### config.mk
export PLATFORM = ihp-sg13g2
export DESIGN_NAME = intc_vec
export DESIGN_NICKNAME = d
export VERILOG_FILES = /design/src/rtl/intc_vec.sv
export SDC_FILE = /design/constraint.sdc
export NUM_CORES = 1
export LEC_CHECK = 0
export BUFFER_PORTS_ARGS = -buffer_cell sg13g2_buf_2
export CAP_MARGIN = 20
export CELL_PAD_IN_SITES_DETAIL_PLACEMENT = 0
export CELL_PAD_IN_SITES_GLOBAL_PLACEMENT = 1
export CORE_MARGIN = 20
export CORE_UTILIZATION = 24
export DETAILED_ROUTE_END_ITERATION = 16
export HOLD_SLACK_MARGIN = 0.02
export PLACE_DENSITY_LB_ADDON = 0.1
export SYNTH_ARGS = -nofsm -noshare
export SYNTH_HDL_FRONTEND = slang
export SYNTH_SLANG_ARGS = --single-unit
### constraint.sdc
create_clock -name clk -period 1.2 [get_ports clk]
set_clock_uncertainty 0.2 [all_clocks]
set_input_delay 0.24 -clock clk [delete_from_list [all_inputs] [get_ports clk]]
set_output_delay 0.24 -clock clk [all_outputs]
set_load 0.05 [all_outputs]
### src/rtl/intc_vec.sv
// Vectored interrupt controller: level/edge sources, sticky edge latches,
// W1C and force, and a claim register that acknowledges the winning source.
module intc_vec #(
  parameter int N_IRQ       = 2,
  parameter int SYNC_STAGES = 0
) (
  input  logic              clk,
  input  logic              rst,
  input  logic [N_IRQ-1:0]  irq_in,
  input  logic [2:0]        avl_address,
  input  logic              avl_read,
  input  logic              avl_write,
  input  logic [31:0]       avl_writedata,
  output logic              avl_irq,
  output logic [31:0]       avl_readdata
);

  logic [N_IRQ-1:0] w_s;
  logic [N_IRQ-1:0] r_p;
  logic [N_IRQ-1:0] r_en;
  logic [N_IRQ-1:0] r_mode;
  logic [N_IRQ-1:0] r_lat;
  logic [N_IRQ-1:0] w_pnd;
  logic [N_IRQ-1:0] w_status;
  logic [N_IRQ-1:0] w_wd;
  logic [N_IRQ-1:0] w_set;
  logic [N_IRQ-1:0] w_clr;
  logic [N_IRQ-1:0] w_clm;
  logic [N_IRQ-1:0] w_mode_nx;
  logic [N_IRQ-1:0] w_en_nx;
  logic             w_valid;
  logic [4:0]       w_id;
  logic             w_we_en;
  logic             w_we_pnd;
  logic             w_we_mode;
  logic             w_we_frc;
  logic             w_claim;
  logic             w_unused;

  generate
    if (SYNC_STAGES == 0) begin : g_nosync
      assign w_s = irq_in;
    end else begin : g_sync
      logic [N_IRQ-1:0] r_sync [SYNC_STAGES];
      always_ff @(posedge clk or posedge rst) begin
        if (rst) begin
          for (int k = 0; k < SYNC_STAGES; k++)
            r_sync[k] <= '0;
        end else begin
          r_sync[0] <= irq_in;
          for (int k = 1; k < SYNC_STAGES; k++)
            r_sync[k] <= r_sync[k-1];
        end
      end
      assign w_s = r_sync[SYNC_STAGES-1];
    end
  endgenerate

  assign w_wd      = avl_writedata[N_IRQ-1:0];
  assign w_unused  = ^avl_writedata;
  assign w_we_en   = avl_write && (avl_address == 3'd1);
  assign w_we_pnd  = avl_write && (avl_address == 3'd2);
  assign w_we_mode = avl_write && (avl_address == 3'd3);
  assign w_we_frc  = avl_write && (avl_address == 3'd5);
  assign w_claim   = avl_read && (avl_address == 3'd4);

  assign w_pnd    = (r_mode & r_lat) | (~r_mode & w_s);
  assign w_status = w_pnd & r_en;
  assign w_valid  = |w_status;
  assign avl_irq  = w_valid;

  always_comb begin
    w_id = '0;
    for (int i = N_IRQ - 1; i >= 0; i--)
      if (w_status[i]) w_id = 5'(i);
  end

  always_comb begin
    w_clm = '0;
    for (int i = 0; i < N_IRQ; i++)
      w_clm[i] = w_claim && w_valid && (w_id == 5'(i));
  end

  assign w_set     = (w_s & ~r_p) | (w_we_frc ? w_wd : '0);
  assign w_clr     = (w_we_pnd ? w_wd : '0) | w_clm;
  assign w_mode_nx = w_we_mode ? w_wd : r_mode;
  assign w_en_nx   = w_we_en ? w_wd : r_en;

  // Latch only runs while in edge mode both before and after this edge,
  // so a mode switch in either direction leaves it clear.
  always_ff @(posedge clk or posedge rst) begin
    if (rst) begin
      r_p    <= '0;
      r_en   <= '0;
      r_mode <= '0;
      r_lat  <= '0;
    end else begin
      r_p    <= w_s;
      r_en   <= w_en_nx;
      r_mode <= w_mode_nx;
      r_lat  <= (w_set | (r_lat & ~w_clr)) & r_mode & w_mode_nx;
    end
  end

  always_comb begin
    avl_readdata = '0;
    case (avl_address)
      3'd0: avl_readdata[N_IRQ-1:0] = w_status;
      3'd1: avl_readdata[N_IRQ-1:0] = r_en;
      3'd2: avl_readdata[N_IRQ-1:0] = w_pnd;
      3'd3: avl_readdata[N_IRQ-1:0] = r_mode;
      3'd4: avl_readdata = {w_valid, 26'b0, w_valid ? w_id : 5'd0};
      default: avl_readdata = '0;
    endcase
  end

endmodule

== Word level (Yosys, flattened, before mapping) ==
Cells that the tools add are included.

* Bits in registers: 8
* Word-level logic and storage cells: 43

* Equal/unequal tests: 6
* Muxes and demuxes: 8
* Bitwise operators: 14
* Reductions and logical operators: 11

{| class="wikitable"
|+ Operators with widths
! operator !! number
|-
| $mux 30 || 1
|-
| $and 2x2->2 || 7
|-
| $mux 5 || 2
|-
| $pmux 2 s5 || 1
|-
| $logic_and 1x1->1 || 8
|-
| $or 2x2->2 || 4
|-
| $eq 3x2->1 const B || 2
|-
| $eq 3x3->1 const B || 2
|-
| $mux 2 || 3
|-
| $not 2->2 || 3
|-
| $eq 5x1->1 const B || 1
|-
| $logic_not 5->1 || 1
|-
| $eq 3x1->1 const B || 1
|-
| $logic_not 3->1 || 1
|-
| $reduce_or 2->1 || 1
|-
| $mux 1 || 1
|}

== Depth between registers and ports, before layout ==
Gate-level depths: netlist of run 1.

* Depth in word-level cells: 14
* Depth in mapped cells: 5
* Gate-level depth less buffers: 5

== Least setup slack after synthesis of run 1 ==
Ideal clock, no wire load.

* Kind: input port to output port
* From: in irq_in[1]
* To: out avl_readdata[1]
* Arrival time: 1.037 ns
* Setup slack: -0.277 ns
* Cell stages on the path: 3
* Path buffers: 0
* Path through: mux2_1 nor2_1 nor4_1

* Longest elaborated chain between the ends: 6

{| class="wikitable"
|+ Ends and longest elaborated chain
! element !! RTL line !! text
|-
| start, declared || 9 || <nowiki>input logic [N_IRQ-1:0] irq_in,</nowiki>
|-
| $and 2x2->2 * || 67 || <nowiki>assign w_pnd = (r_mode & r_lat) | (~r_mode & w_s);</nowiki>
|-
| $or 2x2->2 * || 67 ||
|-
| $and 2x2->2 || 68 || <nowiki>assign w_status = w_pnd & r_en;</nowiki>
|-
| $reduce_or 2->1 || 69 || <nowiki>assign w_valid = |w_status;</nowiki>
|-
| $mux 5 || 112 || <nowiki>3'd4: avl_readdata = {w_valid, 26'b0, w_valid ? w_id : 5'd0};</nowiki>
|-
| $pmux 2 s5 * || 107 || <nowiki>case (avl_address)</nowiki>
|-
| end, declared || 15 || <nowiki>output logic [31:0] avl_readdata</nowiki>
|}

Mark *: on every way between the ends. The rest lies on a longest branch, timed or not.

== Worst setup path after layout of run 1 ==
* From: reg r_mode[0]
* To: out avl_readdata[31]

* Longest elaborated chain between the ends: 6
* Elaborated cells between the ends (all ways): 7

{| class="wikitable"
|+ Ends and longest elaborated chain
! element !! RTL line !! text
|-
| start, declared || 21 || <nowiki>logic [N_IRQ-1:0] r_mode;</nowiki>
|-
| start signal, assigned || 100 || <nowiki>r_mode <= w_mode_nx;</nowiki>
|-
| $not 2->2 || 67 ||
|-
| $and 2x2->2 || 67 ||
|-
| $or 2x2->2 * || 67 ||
|-
| $and 2x2->2 * || 68 ||
|-
| $reduce_or 2->1 * || 69 ||
|-
| $mux 30 * || 107 ||
|}

Marked as above.

==> results.env, run 1 <==
H-TREE-DEPTH=1
GRT_USAGE=0.0341
FINAL_LAYOUT_SIZE_SUFFIX_GT1_FRAC=0.222
FLOORPLAN.INITIALDENSITY=0.260
TAPCELLCOUNT=0
YS_FF_LATCH=8
FLOORPLAN.CORE_AREA_MM2=0.00444
SYNTHESIS.AREA_MM2=0.00115
SYNTHDOMINANTCELLAREASHARE=0.340
MAX-CLOCK-PATH-BUFFERS=2
STD_CELL_ROWS=17
FMAXACHIEVABLE_MHz=735
N_ANTENNA_CELL=0
DETAIL_ROUTE.DRC_VIOLATIONS=0
HIGHEST_COUNT_CELLS_IN_THE_LAYOUT_IGNORING_FILL_AND_TAPS='29 x tielo, 20 x buf_1, 16 x buf_2'
PLACE.DETAILED.INSTANCES=131
CRITICAL_PATH_CLASS='register to output port'
REMAINING_MAX_SLEW_BUDGET_AT_THE_TIGHTEST_PIN=0.910
SLOWEST_DELAY_PS=200
DESIGN.PORTCOUNT=74
ANT_NETS=0
POWER.DENSITY_CELL_AREA_mW_PER_MM2=560
AVGVIACOUNTPERCELL=4.36
COMBINATIONAL_FAMILY_WITH_THE_MOST_AREA_AFTER_SYNTHESIS='simple AND/OR/NAND/NOR gates'
FINAL_HOLD_VIOL_COUNT=0
FILLER_CELL_COUNT=313
POWER.IR.VDD_WORST_mV=4.64
TIMING.FINAL.WS_SETUP_PS=-161
CTS_ROOT_BUF='buf_2'
SYNTH_COMPOUND_GATE_AREA_SHARE=0.105
UNREPAIRED_SETUP_ENDPOINTS_AFTER_GLOBAL_ROUTING='true'
ANTENNA_FOUND_INITIAL=0
CRIT_ARRIVAL_PS=920
PLACE_CONGESTION=0.512
WIRE_LENGTH_OF_THE_FIRST_GLOBAL_ROUTING_PASS_UM=4300
DR_TOTAL_VIAS=589
UTILIZATION=0.350
FINAL_CELL_COUNT_NO_FILL=135
TIGHTEST_SLEW_PS=225
PORTBUFFERS=14
GRT-OVFL-TOTAL=0
SYN_AVG_CELL_AREA_UM2=12.1
CTS_HOLD_BUFFERS=0
CTS_TREE='done'
TRITONCTS.NUM_BUFFERS=3
SYNTH_SEQUENTIAL_AREA_RATIO=0.340
DRV_CAP=0
FP.DIEH_UM=109
SETUP.WORST_PATH.START_CLASS='register'
CHIPWIDTH_UM=109
CRITICAL_PATH.CELL_CHAIN='mux2_1 -> and2_1 -> a21o_2 -> and2_2 -> buf_8'
NETLIST_INSTANCES=95
LAYOUT-AREA-OVERHEAD-VS-SYNTH_PCT=34.6
ROUTEDWLPERCELL_UM=20.8
CTS.SINKS=8
SYNTH_XOR_XNOR_AREA_SHARE=0
SYNTHSIMPLEGATEAREAFRAC=0.269
LEAKAGE_uW=0.183
YOSYS-MUX-AREA-FRACTION=0.0645
DETAILEDPLACEMENTHPWL_UM=2530
PLACEMENT.CELL_AREA_MM2=0.00147
VIA_COUNT_OF_THE_FIRST_GLOBAL_ROUTING_PASS=695
CP.REQUIRED_PS=760
FINAL.MIN_CLOCK_PERIOD_PS=1360
P_TOTAL_uW=870
WORSTPATHMAXFANOUT=3
CRITICAL_PATH_TOP_DELAY_CELL='dfrbpq_2'
SYNTH_CELL_TYPES=21
LAYOUT.NETS=177
FINAL_CELL_AREA_MM2=0.00155
DIE_AREA_MM2=0.0120
DETAILEDROUTE.FIRSTITERATIONVIOLATIONS=32
YS.WARNINGS.COUNT=1
INSERTION_DELAY_PS=150
LAYOUT.CELLS.MOST_COMMON='tielo'
ROUTE.FINAL.WIRE_LENGTH_UM=2810
TIMING_MAX_TRANSITION_VIOLATIONS_FINAL=0
CTS.CLK_SLEW.WORST_PATHS_PS=50
SYNTHDOMINANTAREACELLTYPE='dfrbpq_1'
MAXIMUM_NUMBER_OF_PINS_ON_ONE_NET_BEFORE_GLOBAL_ROUTE_REPAIR=9
PERIOD_SHARE=1.13
TIMING.FINAL.SETUP_VIOLATIONS=5
MAX_FANOUT_VIOLATION_COUNT=0
FIN_HOLD_WS_PS=57.7
DRT-PASS1-ITER-COUNT=4
CP-END-KIND='output port'
FAILED_CHECKS='negative setup slack'
STATUS='finished, violations left'
SYNTH_TOP_CELLS_BY_AREA='dfrbpq_1 34%, buf_1 18%, nor2_1 5.0%'
HP-CLASS='input pin to register'
==> synth_stat cells <==
master	count
o21ai_1	4
buf_1	29
dfrbpq_1	8
nand3b_1	1
nand2b_1	5
nand2_1	6
nor3_1	5
nor2b_1	3
and4_1	1
mux2_2	1
tielo	1
a21oi_1	2
inv_1	7
nand4_1	1
nor4_1	2
a21o_1	3
a221oi_1	2
mux2_1	3
and2_1	2
or3_1	1
nor2_1	8
==> critical path: cells and delay by family (launching register included) <==
| family | cells | cell delay (ps) |
|---|---|---|
| buf+inv | 1 | 90 |
| flops | 1 | 200 |
| mux | 1 | 180 |
| simple gates | 2 | 180 |
| compound gates | 1 | 130 |
==> stage by stage <==
step,TNS (ps),setup slack [ps]
2_1_floorplan,-83.0,-63.2
3_3_place_gp,-536,-109
3_5_place_dp,-543,-117
4_1_cts,-623,-176
5_1_grt,-875,-235
6_report,-504,-161
==> registers in the layout, indices dropped and copies added, names as in the netlist <==
signal	cells
r_p	2
r_mode	2
r_lat	2
r_en	2
==> what timing repair did <==
action,4_1_cts,5_1_grt
setup endpoints to repair,5,6
gates resized for setup,8,2
hold endpoints to repair,0,0
pin swaps,4,3
setup buffers,1,0
==> path summary, 6_finish.rpt <==
check / from / end / slack [ps] / cells past startpoint
worst max-delay path: r_mode[0]$_DFF_PP0_ / avl_readdata[31] / -160 / 5
worst min-delay path: irq_in[1] / r_p[1]$_DFF_PP0_ / 60 / 2
worst max register to register: r_mode[0]$_DFF_PP0_ / r_lat[0]$_DFF_PP0_ / -10 / 6
worst min register to register: r_en[0]$_DFFE_PP0P_ / r_en[0]$_DFFE_PP0P_ / 140 / 2
max in group asynchronous: rst / r_p[0]$_DFF_PP0_ / 500 / 2
min in group asynchronous: rst / r_mode[1]$_DFF_PP0_ / 270 / 2
==> final cells by class <==
| type | count | area [um^2] | share of cell area |
|---|---|---|---|
| clock buffers | 4 | 34.5 | 0.0222 |
| inverters | 7 | 39.9 | 0.0257 |
| multi-input cells | 50 | 526 | 0.339 |
| flip-flops and latches | 8 | 396 | 0.255 |
| tie cells | 29 | 210 | 0.136 |
| repair buffers | 37 | 347 | 0.223 |
==> where the power goes <==
part	total [uW]	switching (uW)	internal (uW)
clock network	116	57.6	58.7
logic	317	203	114
registers	437	19.8	417
==> kinds of logic (layout without fill, tap and decap cells) <==
logic type	count (synthesis)	after routing
AO/OA/AOI/OAI	11	11
flip-flops	8	8
other	1	29
AND/OR/NAND/NOR	35	35
multiplexers	4	4
buffers and inverters	36	48
==> per-layer routing <==
layer	track usage	vias to the layer above	share of wire	wire, um
Metal1	-	340	-	-
Metal3	0.0626	4	0.53	1490
Metal4	0	0	0.0050	14
Metal5	0	-	0	0
Metal2	0.0751	245	0.47	1310
Power figures use the tool's default switching activity.
==> run 2: changes to the inputs <==
--- a/config.mk
+++ b/config.mk
@@ -13,7 +13,7 @@
 export CORE_UTILIZATION = 24
 export DETAILED_ROUTE_END_ITERATION = 16
 export HOLD_SLACK_MARGIN = 0.02
-export PLACE_DENSITY_LB_ADDON = 0.1
+export PLACE_DENSITY = 0.83
 export SYNTH_ARGS = -nofsm -noshare
 export SYNTH_HDL_FRONTEND = slang
 export SYNTH_SLANG_ARGS = --single-unit
==> run 2 against run 1 <==
Against the previous run: the flow still finishes with violations (negative setup slack); clock power about the same; sequential cell count unchanged; design area up 2.7%; die area unchanged; register-to-register slack worse by 110 ps; count of clock-buffer cells in the layout unchanged; global-route usage up 0.25 points; critical path depth up 1; first-iteration DRC count up 69%; largest power group unchanged.
==> results.env, run 2 (synthesis gave the netlist of run 1 again) <==
TAPCELLCOUNT=0  # unchanged
TIMING.REG2REG.WORST_PATH_DEPTH=8  # +2
CRITICAL_PATH_CLASS='register to output port'
LAYOUT-AREA-OVERHEAD-VS-SYNTH_PCT=38.2
FINAL_CELL_COUNT_NO_FILL=140  # +3.7%
FINAL.MIN_CLOCK_PERIOD_PS=1400  # +35.2 ps
CTS.SINKS=8  # unchanged
CTS_ROOT_BUF='buf_2'
AVGVIACOUNTPERCELL=4.65  # +6.6%
H-TREE-DEPTH=1  # unchanged
DETAILEDROUTE.FIRSTITERATIONVIOLATIONS=54  # +69%
FINAL_LAYOUT_SIZE_SUFFIX_GT1_FRAC=0.214  # -0.00794
MAX_FANOUT_VIOLATION_COUNT=0  # unchanged
POWER.DENSITY_CELL_AREA_mW_PER_MM2=566  # +1.1%
SETUP-TNS-FINAL_PS=-776  # -272 ps
TIGHTEST_SLEW_PS=222  # -2.53 ps
CP-END-KIND='output port'
HIGHEST_COUNT_CELLS_IN_THE_LAYOUT_IGNORING_FILL_AND_TAPS='29 x tielo, 26 x buf_1, 16 x buf_2'
REMAINING_MAX_SLEW_BUDGET_AT_THE_TIGHTEST_PIN=0.911  # +0.00101
PLACE_CONGESTION=0.519  # +1.4%
DRV_CAP=0  # unchanged
R2R_START='r_mode[0]$_DFF_PP0_'
MAXIMUM_NUMBER_OF_PINS_ON_ONE_NET_BEFORE_GLOBAL_ROUTE_REPAIR=9  # unchanged
GRT-OVFL-TOTAL=0  # unchanged
TIMING.FINAL.SETUP_VIOLATIONS=5  # unchanged
R2R_SETUP_SLACK_PS=-120  # -110 ps
DETAIL_ROUTE.DRC_VIOLATIONS=0  # unchanged
LAYOUT.CELLS.MOST_COMMON='tielo'
R2R_END='r_lat[0]$_DFF_PP0_'
N_ANTENNA_CELL=0  # unchanged
HP-CLASS='input pin to register'
CP.REQUIRED_PS=760  # about the same
LEAKAGE_uW=0.183  # -0.23%
PLACE.DETAILED.INSTANCES=131  # unchanged
TIMING_MAX_TRANSITION_VIOLATIONS_FINAL=0  # unchanged
CTS_TREE='done'
DESIGN.PORTCOUNT=74  # unchanged
PORTBUFFERS=14  # unchanged
STD_CELL_ROWS=17  # unchanged
DETAILEDPLACEMENTHPWL_UM=2560  # +1.3%
FINAL_HOLD_VIOL_COUNT=0  # unchanged
FLOORPLAN.INITIALDENSITY=0.260  # unchanged
FAILED_CHECKS='negative setup slack'
ANTENNA_FOUND_INITIAL=0  # unchanged
UNREPAIRED_SETUP_ENDPOINTS_AFTER_GLOBAL_ROUTING='true'
DR_TOTAL_VIAS=651  # +11%
VIA_COUNT_OF_THE_FIRST_GLOBAL_ROUTING_PASS=714  # +2.7%
GRT_USAGE=0.0366  # +0.00247
TIMING.FINAL.WS_SETUP_PS=-197  # -35.2 ps
CRITICAL_PATH_TOP_DELAY_CELL='dfrbpq_2'
INSERTION_DELAY_PS=150  # about the same
PERIOD_SHARE=1.16  # +0.0293
FMAXACHIEVABLE_MHz=716  # -2.5%
SETUP.WORST_PATH.START_CLASS='register'
ROUTEDWLPERCELL_UM=21.3  # +2.2%
LAYOUT.NETS=182  # +2.8%
ROUTE.FINAL.WIRE_LENGTH_UM=2980  # +6.0%
CTS.CLK_SLEW.WORST_PATHS_PS=40  # about the same
ANT_NETS=0  # unchanged
SLOWEST_DELAY_PS=200  # about the same
HOLD_PATH_STARTPOINT='irq_in[0]'
DRT-PASS1-ITER-COUNT=4  # unchanged
WORSTPATHMAXFANOUT=3  # unchanged
FP.DIEH_UM=109  # unchanged
CRITICAL_PATH.CELL_CHAIN='mux2_1 -> buf_1 -> nand2_2 -> nand4_1 -> o21ai_1 -> buf_4'
MAX-CLOCK-PATH-BUFFERS=2  # unchanged
STATUS='finished, violations left'
TRITONCTS.NUM_BUFFERS=3  # unchanged
CRIT_ARRIVAL_PS=960  # +40 ps
MIN_TO='r_p[0]$_DFF_PP0_'
WIRE_LENGTH_OF_THE_FIRST_GLOBAL_ROUTING_PASS_UM=4770  # +11%
FLOORPLAN.CORE_AREA_MM2=0.00444  # unchanged
WORST_HOLD_STAGES=2  # unchanged
CHIPWIDTH_UM=109  # unchanged
FIN_HOLD_WS_PS=63.1  # +5.35 ps
POWER.IR.VDD_WORST_mV=2.42  # -48%
UTILIZATION=0.359  # +0.00940
DIE_AREA_MM2=0.0120  # unchanged
## run 2: changes by cell type in the layout (fill, tap and decap cells not counted)
| cell | delta |
|---|---|
| buf_8 | +1 |
| nand2_2 | +1 |
| buf_1 | +6 |
| buf_4 | -2 |
| nand2_1 | -1 |
## run 2: power by group
group / internal [uW] / switching (uW)
clock network: 58.7 / 57.7
logic: 133 / 215
registers: 417 / 21.8
## run 2: worst max path at each step
stage,slack (ps),depth (start not counted),startpoint,to
final,-200,6,r_mode[0]$_DFF_PP0_,avl_readdata[0]
after global routing,-260,6,r_mode[0]$_DFF_PP0_,avl_readdata[0]
after CTS,-170,5,r_mode[0]$_DFF_PP0_,avl_readdata[31]
after detailed placement,-110,6,irq_in[0],avl_readdata[31]
after global placement,-120,6,irq_in[0],avl_readdata[31]
after floorplan,-60,4,r_mode[0]$_DFF_PP0_,avl_readdata[31]
## run 2: worst max-delay path: cells and delay by family (launching register included)
kind	cells	cell delay [ps]
multiplexers	1	180
AO/OA/AOI/OAI	1	60
AND/OR/NAND/NOR	2	130
flip-flops	1	200
buffers and inverters	2	240
## run 2: routing by layer
layer,GRT usage,part of all wire,routed length [um]
Metal5,0,0,0
Metal4,0,0.046,137
Metal3,0.0570,0.41,1230
Metal2,0.0941,0.54,1610
## run 2: repair_timing
| action | in CTS | in global routing |
|---|---|---|
| endpoints found under the setup margin | 4 | 5 |
| hold buffers | 0 | 0 |
| setup buffers | 4 | 2 |
| pin swaps | 3 | 2 |
| gates resized for setup | 10 | 2 |
## run 2: metrics by stage
| step | power, uW | worst slack (ps) | area (um^2) |
|---|---|---|---|
| finish | 903 | -197 | 1590 |
| global route | 953 | -261 | 1590 |
| CTS | 892 | -171 | 1580 |
| detailed placement | 738 | -115 | 1460 |
| global placement | 731 | -115 | 1460 |
| floorplan | 672 | -63.2 | 1380 |
## run 2: layout make-up
type	count	area [um^2]
fillers	301	2850
multi-input cells	50	530
flip-flops and latches	8	396
repair buffers	42	385
tie cells	29	210
inverters	7	39.9
clock buffers	4	34.5
==> run 3: changes to the inputs <==
--- a/config.mk
+++ b/config.mk
@@ -14,6 +14,7 @@
 export DETAILED_ROUTE_END_ITERATION = 16
 export HOLD_SLACK_MARGIN = 0.02
 export PLACE_DENSITY = 0.83
+export RECOVER_POWER = 100
 export SYNTH_ARGS = -nofsm -noshare
 export SYNTH_HDL_FRONTEND = slang
 export SYNTH_SLANG_ARGS = --single-unit
==> run 3 against run 2 <==
Against the previous run: the flow still finishes with violations (negative setup slack); global-route usage did not move; largest cell class unchanged; design area down 0.46%; sequential power about the same; worst setup slack got worse by 0.94 ps; critical path depth is the same; register-to-register slack about the same; non-clock buffer count is the same; count of clock-buffer cells in the layout unchanged; core utilization fell by 0.16 points; routed wire length barely moved; critical path type unchanged.
==> results.env, run 3 (synthesis gave the netlist of run 1 again) <==
TIMING.REG2REG.WORST_PATH_DEPTH=8  # unchanged
ANT_NETS=0  # unchanged
CHIPWIDTH_UM=109  # unchanged
STD_CELL_ROWS=17  # unchanged
CRITICAL_PATH_CLASS='register to output port'
LAYOUT.CELLS.MOST_COMMON='buf_1'
FMAXACHIEVABLE_MHz=716  # about the same
R2R_START='r_mode[0]$_DFF_PP0_'
CTS_HOLD_BUFFERS=0  # unchanged
METAL4ROUTEDLENGTH_UM=123  # -10%
DIE_AREA_MM2=0.0120  # unchanged
H-TREE-DEPTH=1  # unchanged
ROUTEDWLPERCELL_UM=21.3  # about the same
INSERTION_DELAY_PS=150  # about the same
TIMING.CRITICAL_PATH.FROM='r_mode[0]$_DFF_PP0_'
FILLER_CELL_COUNT=302  # +0.33%
SETUP.WORST_PATH.START_CLASS='register'
N_ANTENNA_CELL=0  # unchanged
POWER.DENSITY_CELL_AREA_mW_PER_MM2=568  # +0.30%
FINAL_HOLD_VIOL_COUNT=0  # unchanged
DRV_CAP=0  # unchanged
STATUS='finished, violations left'
DR_TOTAL_VIAS=656  # +0.77%
WL_METAL3_UM=1240  # +0.41%
TIGHTEST_SLEW_PS=223  # +0.159 ps
R2R_SETUP_SLACK_PS=-120  # about the same
LAYOUT.NETS=182  # unchanged
FINAL_LAYOUT_SIZE_SUFFIX_GT1_FRAC=0.186  # -0.0286
GRT_USAGE=0.0366  # unchanged
ENDPOINT='avl_readdata[0]'
DETAILEDROUTE.FIRSTITERATIONVIOLATIONS=43  # -20%
AVGVIACOUNTPERCELL=4.69  # +0.77%
CTS_ROOT_BUF='buf_2'
REMAINING_MAX_SLEW_BUDGET_AT_THE_TIGHTEST_PIN=0.911  # about the same
HP-CLASS='input pin to register'
VIA_COUNT_OF_THE_FIRST_GLOBAL_ROUTING_PASS=714  # unchanged
R2R_END='r_lat[0]$_DFF_PP0_'
WL_METAL2_UM=1620  # +0.69%
TIMING_MAX_TRANSITION_VIOLATIONS_FINAL=0  # unchanged
DRT-PASS1-ITER-COUNT=4  # unchanged
FIN_HOLD_WS_PS=64.6  # +1.54 ps
PLACE_CONGESTION=0.519  # unchanged
FLOORPLAN.CORE_AREA_MM2=0.00444  # unchanged
CTS.CLK_SLEW.WORST_PATHS_PS=40  # about the same
FAILED_CHECKS='negative setup slack'
CTS_TREE='done'
DETAILEDPLACEMENTHPWL_UM=2560  # unchanged
CRIT_ARRIVAL_PS=960  # about the same
POWER.IR.VDD_WORST_mV=2.42  # about the same
PORTBUFFERS=14  # unchanged
TIMING.FINAL.SETUP_VIOLATIONS=5  # unchanged
WORST_HOLD_STAGES=2  # unchanged
FLOORPLAN.INITIALDENSITY=0.260  # unchanged
P_TOTAL_uW=902  # -0.15%
GRT-OVFL-TOTAL=0  # unchanged
FINAL.MIN_CLOCK_PERIOD_PS=1400  # +0.935 ps
ANTENNA_FOUND_INITIAL=0  # unchanged
TAPCELLCOUNT=0  # unchanged
HIGHEST_COUNT_CELLS_IN_THE_LAYOUT_IGNORING_FILL_AND_TAPS='30 x buf_1, 29 x tielo, 12 x buf_2'
DESIGN.PORTCOUNT=74  # unchanged
PERIOD_SHARE=1.16  # about the same
LEAKAGE_uW=0.183  # about the same
DETAIL_ROUTE.DRC_VIOLATIONS=0  # unchanged
MAX-CLOCK-PATH-BUFFERS=2  # unchanged
WORSTPATHMAXFANOUT=3  # unchanged
FP.DIEH_UM=109  # unchanged
TRITONCTS.NUM_BUFFERS=3  # unchanged
CTS.SINKS=8  # unchanged
ROUTE.FINAL.WIRE_LENGTH_UM=2980  # about the same
UNREPAIRED_SETUP_ENDPOINTS_AFTER_GLOBAL_ROUTING='true'
CP.REQUIRED_PS=760  # about the same
MAX_FANOUT_VIOLATION_COUNT=0  # unchanged
TIMING.FINAL.WS_SETUP_PS=-198  # -0.935 ps
CP-END-KIND='output port'
WIRE_LENGTH_OF_THE_FIRST_GLOBAL_ROUTING_PASS_UM=4770  # unchanged
LAYOUT-AREA-OVERHEAD-VS-SYNTH_PCT=37.6
MAXIMUM_NUMBER_OF_PINS_ON_ONE_NET_BEFORE_GLOBAL_ROUTE_REPAIR=9  # unchanged
==> run 3: cell types whose count changed in the layout (fill, tap and decap cells not counted) <==
cell	before	now
buf_1	26	30
buf_2	16	12
==> run 3: area by class of cell <==
type / count / area [um^2] / share of cell area
clock buffer: 4 / 34.5 / 0.0217
inverter: 7 / 39.9 / 0.0251
multi-input combinational: 50 / 530 / 0.334
sequential: 8 / 396 / 0.249
tie: 29 / 210 / 0.133
timing repair buffer: 42 / 377 / 0.238
==> run 3: layer usage <==
metal | track usage | share of wire | vias up
Metal1 | - | - | 351
Metal2 | 0.0941 | 0.54 | 283
Metal3 | 0.0570 | 0.42 | 22
Metal4 | 0 | 0.041 | 0
Metal5 | 0 | 0 | -
==> run 3: worst min path at each step <==
stage	start	end	slack (ps)
2_1_floorplan	irq_in[0]	r_p[0]$_DFF_PP0_	70
3_3_place_gp	r_en[0]$_DFFE_PP0P_	r_en[0]$_DFFE_PP0P_	120
3_5_place_dp	r_en[0]$_DFFE_PP0P_	r_en[0]$_DFFE_PP0P_	130
4_1_cts	irq_in[0]	r_p[0]$_DFF_PP0_	50
5_1_grt	irq_in[0]	r_p[0]$_DFF_PP0_	60
6_report	irq_in[0]	r_p[0]$_DFF_PP0_	60
==> run 3: report_power, final <==
| part | internal [uW] | switching [uW] | total [uW] |
|---|---|---|---|
| clock | 58.7 | 57.1 | 116 |
| sequential | 417 | 21.8 | 439 |
| combinational | 132 | 215 | 347 |
| total | 607 | 294 | 902 |
==> run 3: what timing repair did <==
| item | in CTS | in global routing |
|---|---|---|
| cloned | 0 | 0 |
| pin swaps | 3 | 2 |
| resized for setup | 10 | 2 |
| setup buffers | 4 | 2 |
| endpoints found under the setup margin | 4 | 5 |
==> run 3: worst max-delay path: stages (launching register included) <==
cell	delay, ps
dfrbpq_2	200
mux2_1	180
buf_1	90
nand2_2	40
nand4_1	90
o21ai_1	60
buf_4	150
==> run 3: stage by stage <==
step	instances	setup TNS, ps	setup WS [ps]	instance area (um^2)	util
floorplan	123	-83.0	-63.2	1380	-
global placement	131	-399	-115	1460	0.329
detailed placement	131	-442	-115	1460	0.329
CTS	139	-764	-171	1580	0.356
global route	140	-1220	-261	1590	0.357
finish	140	-781	-198	1590	0.357
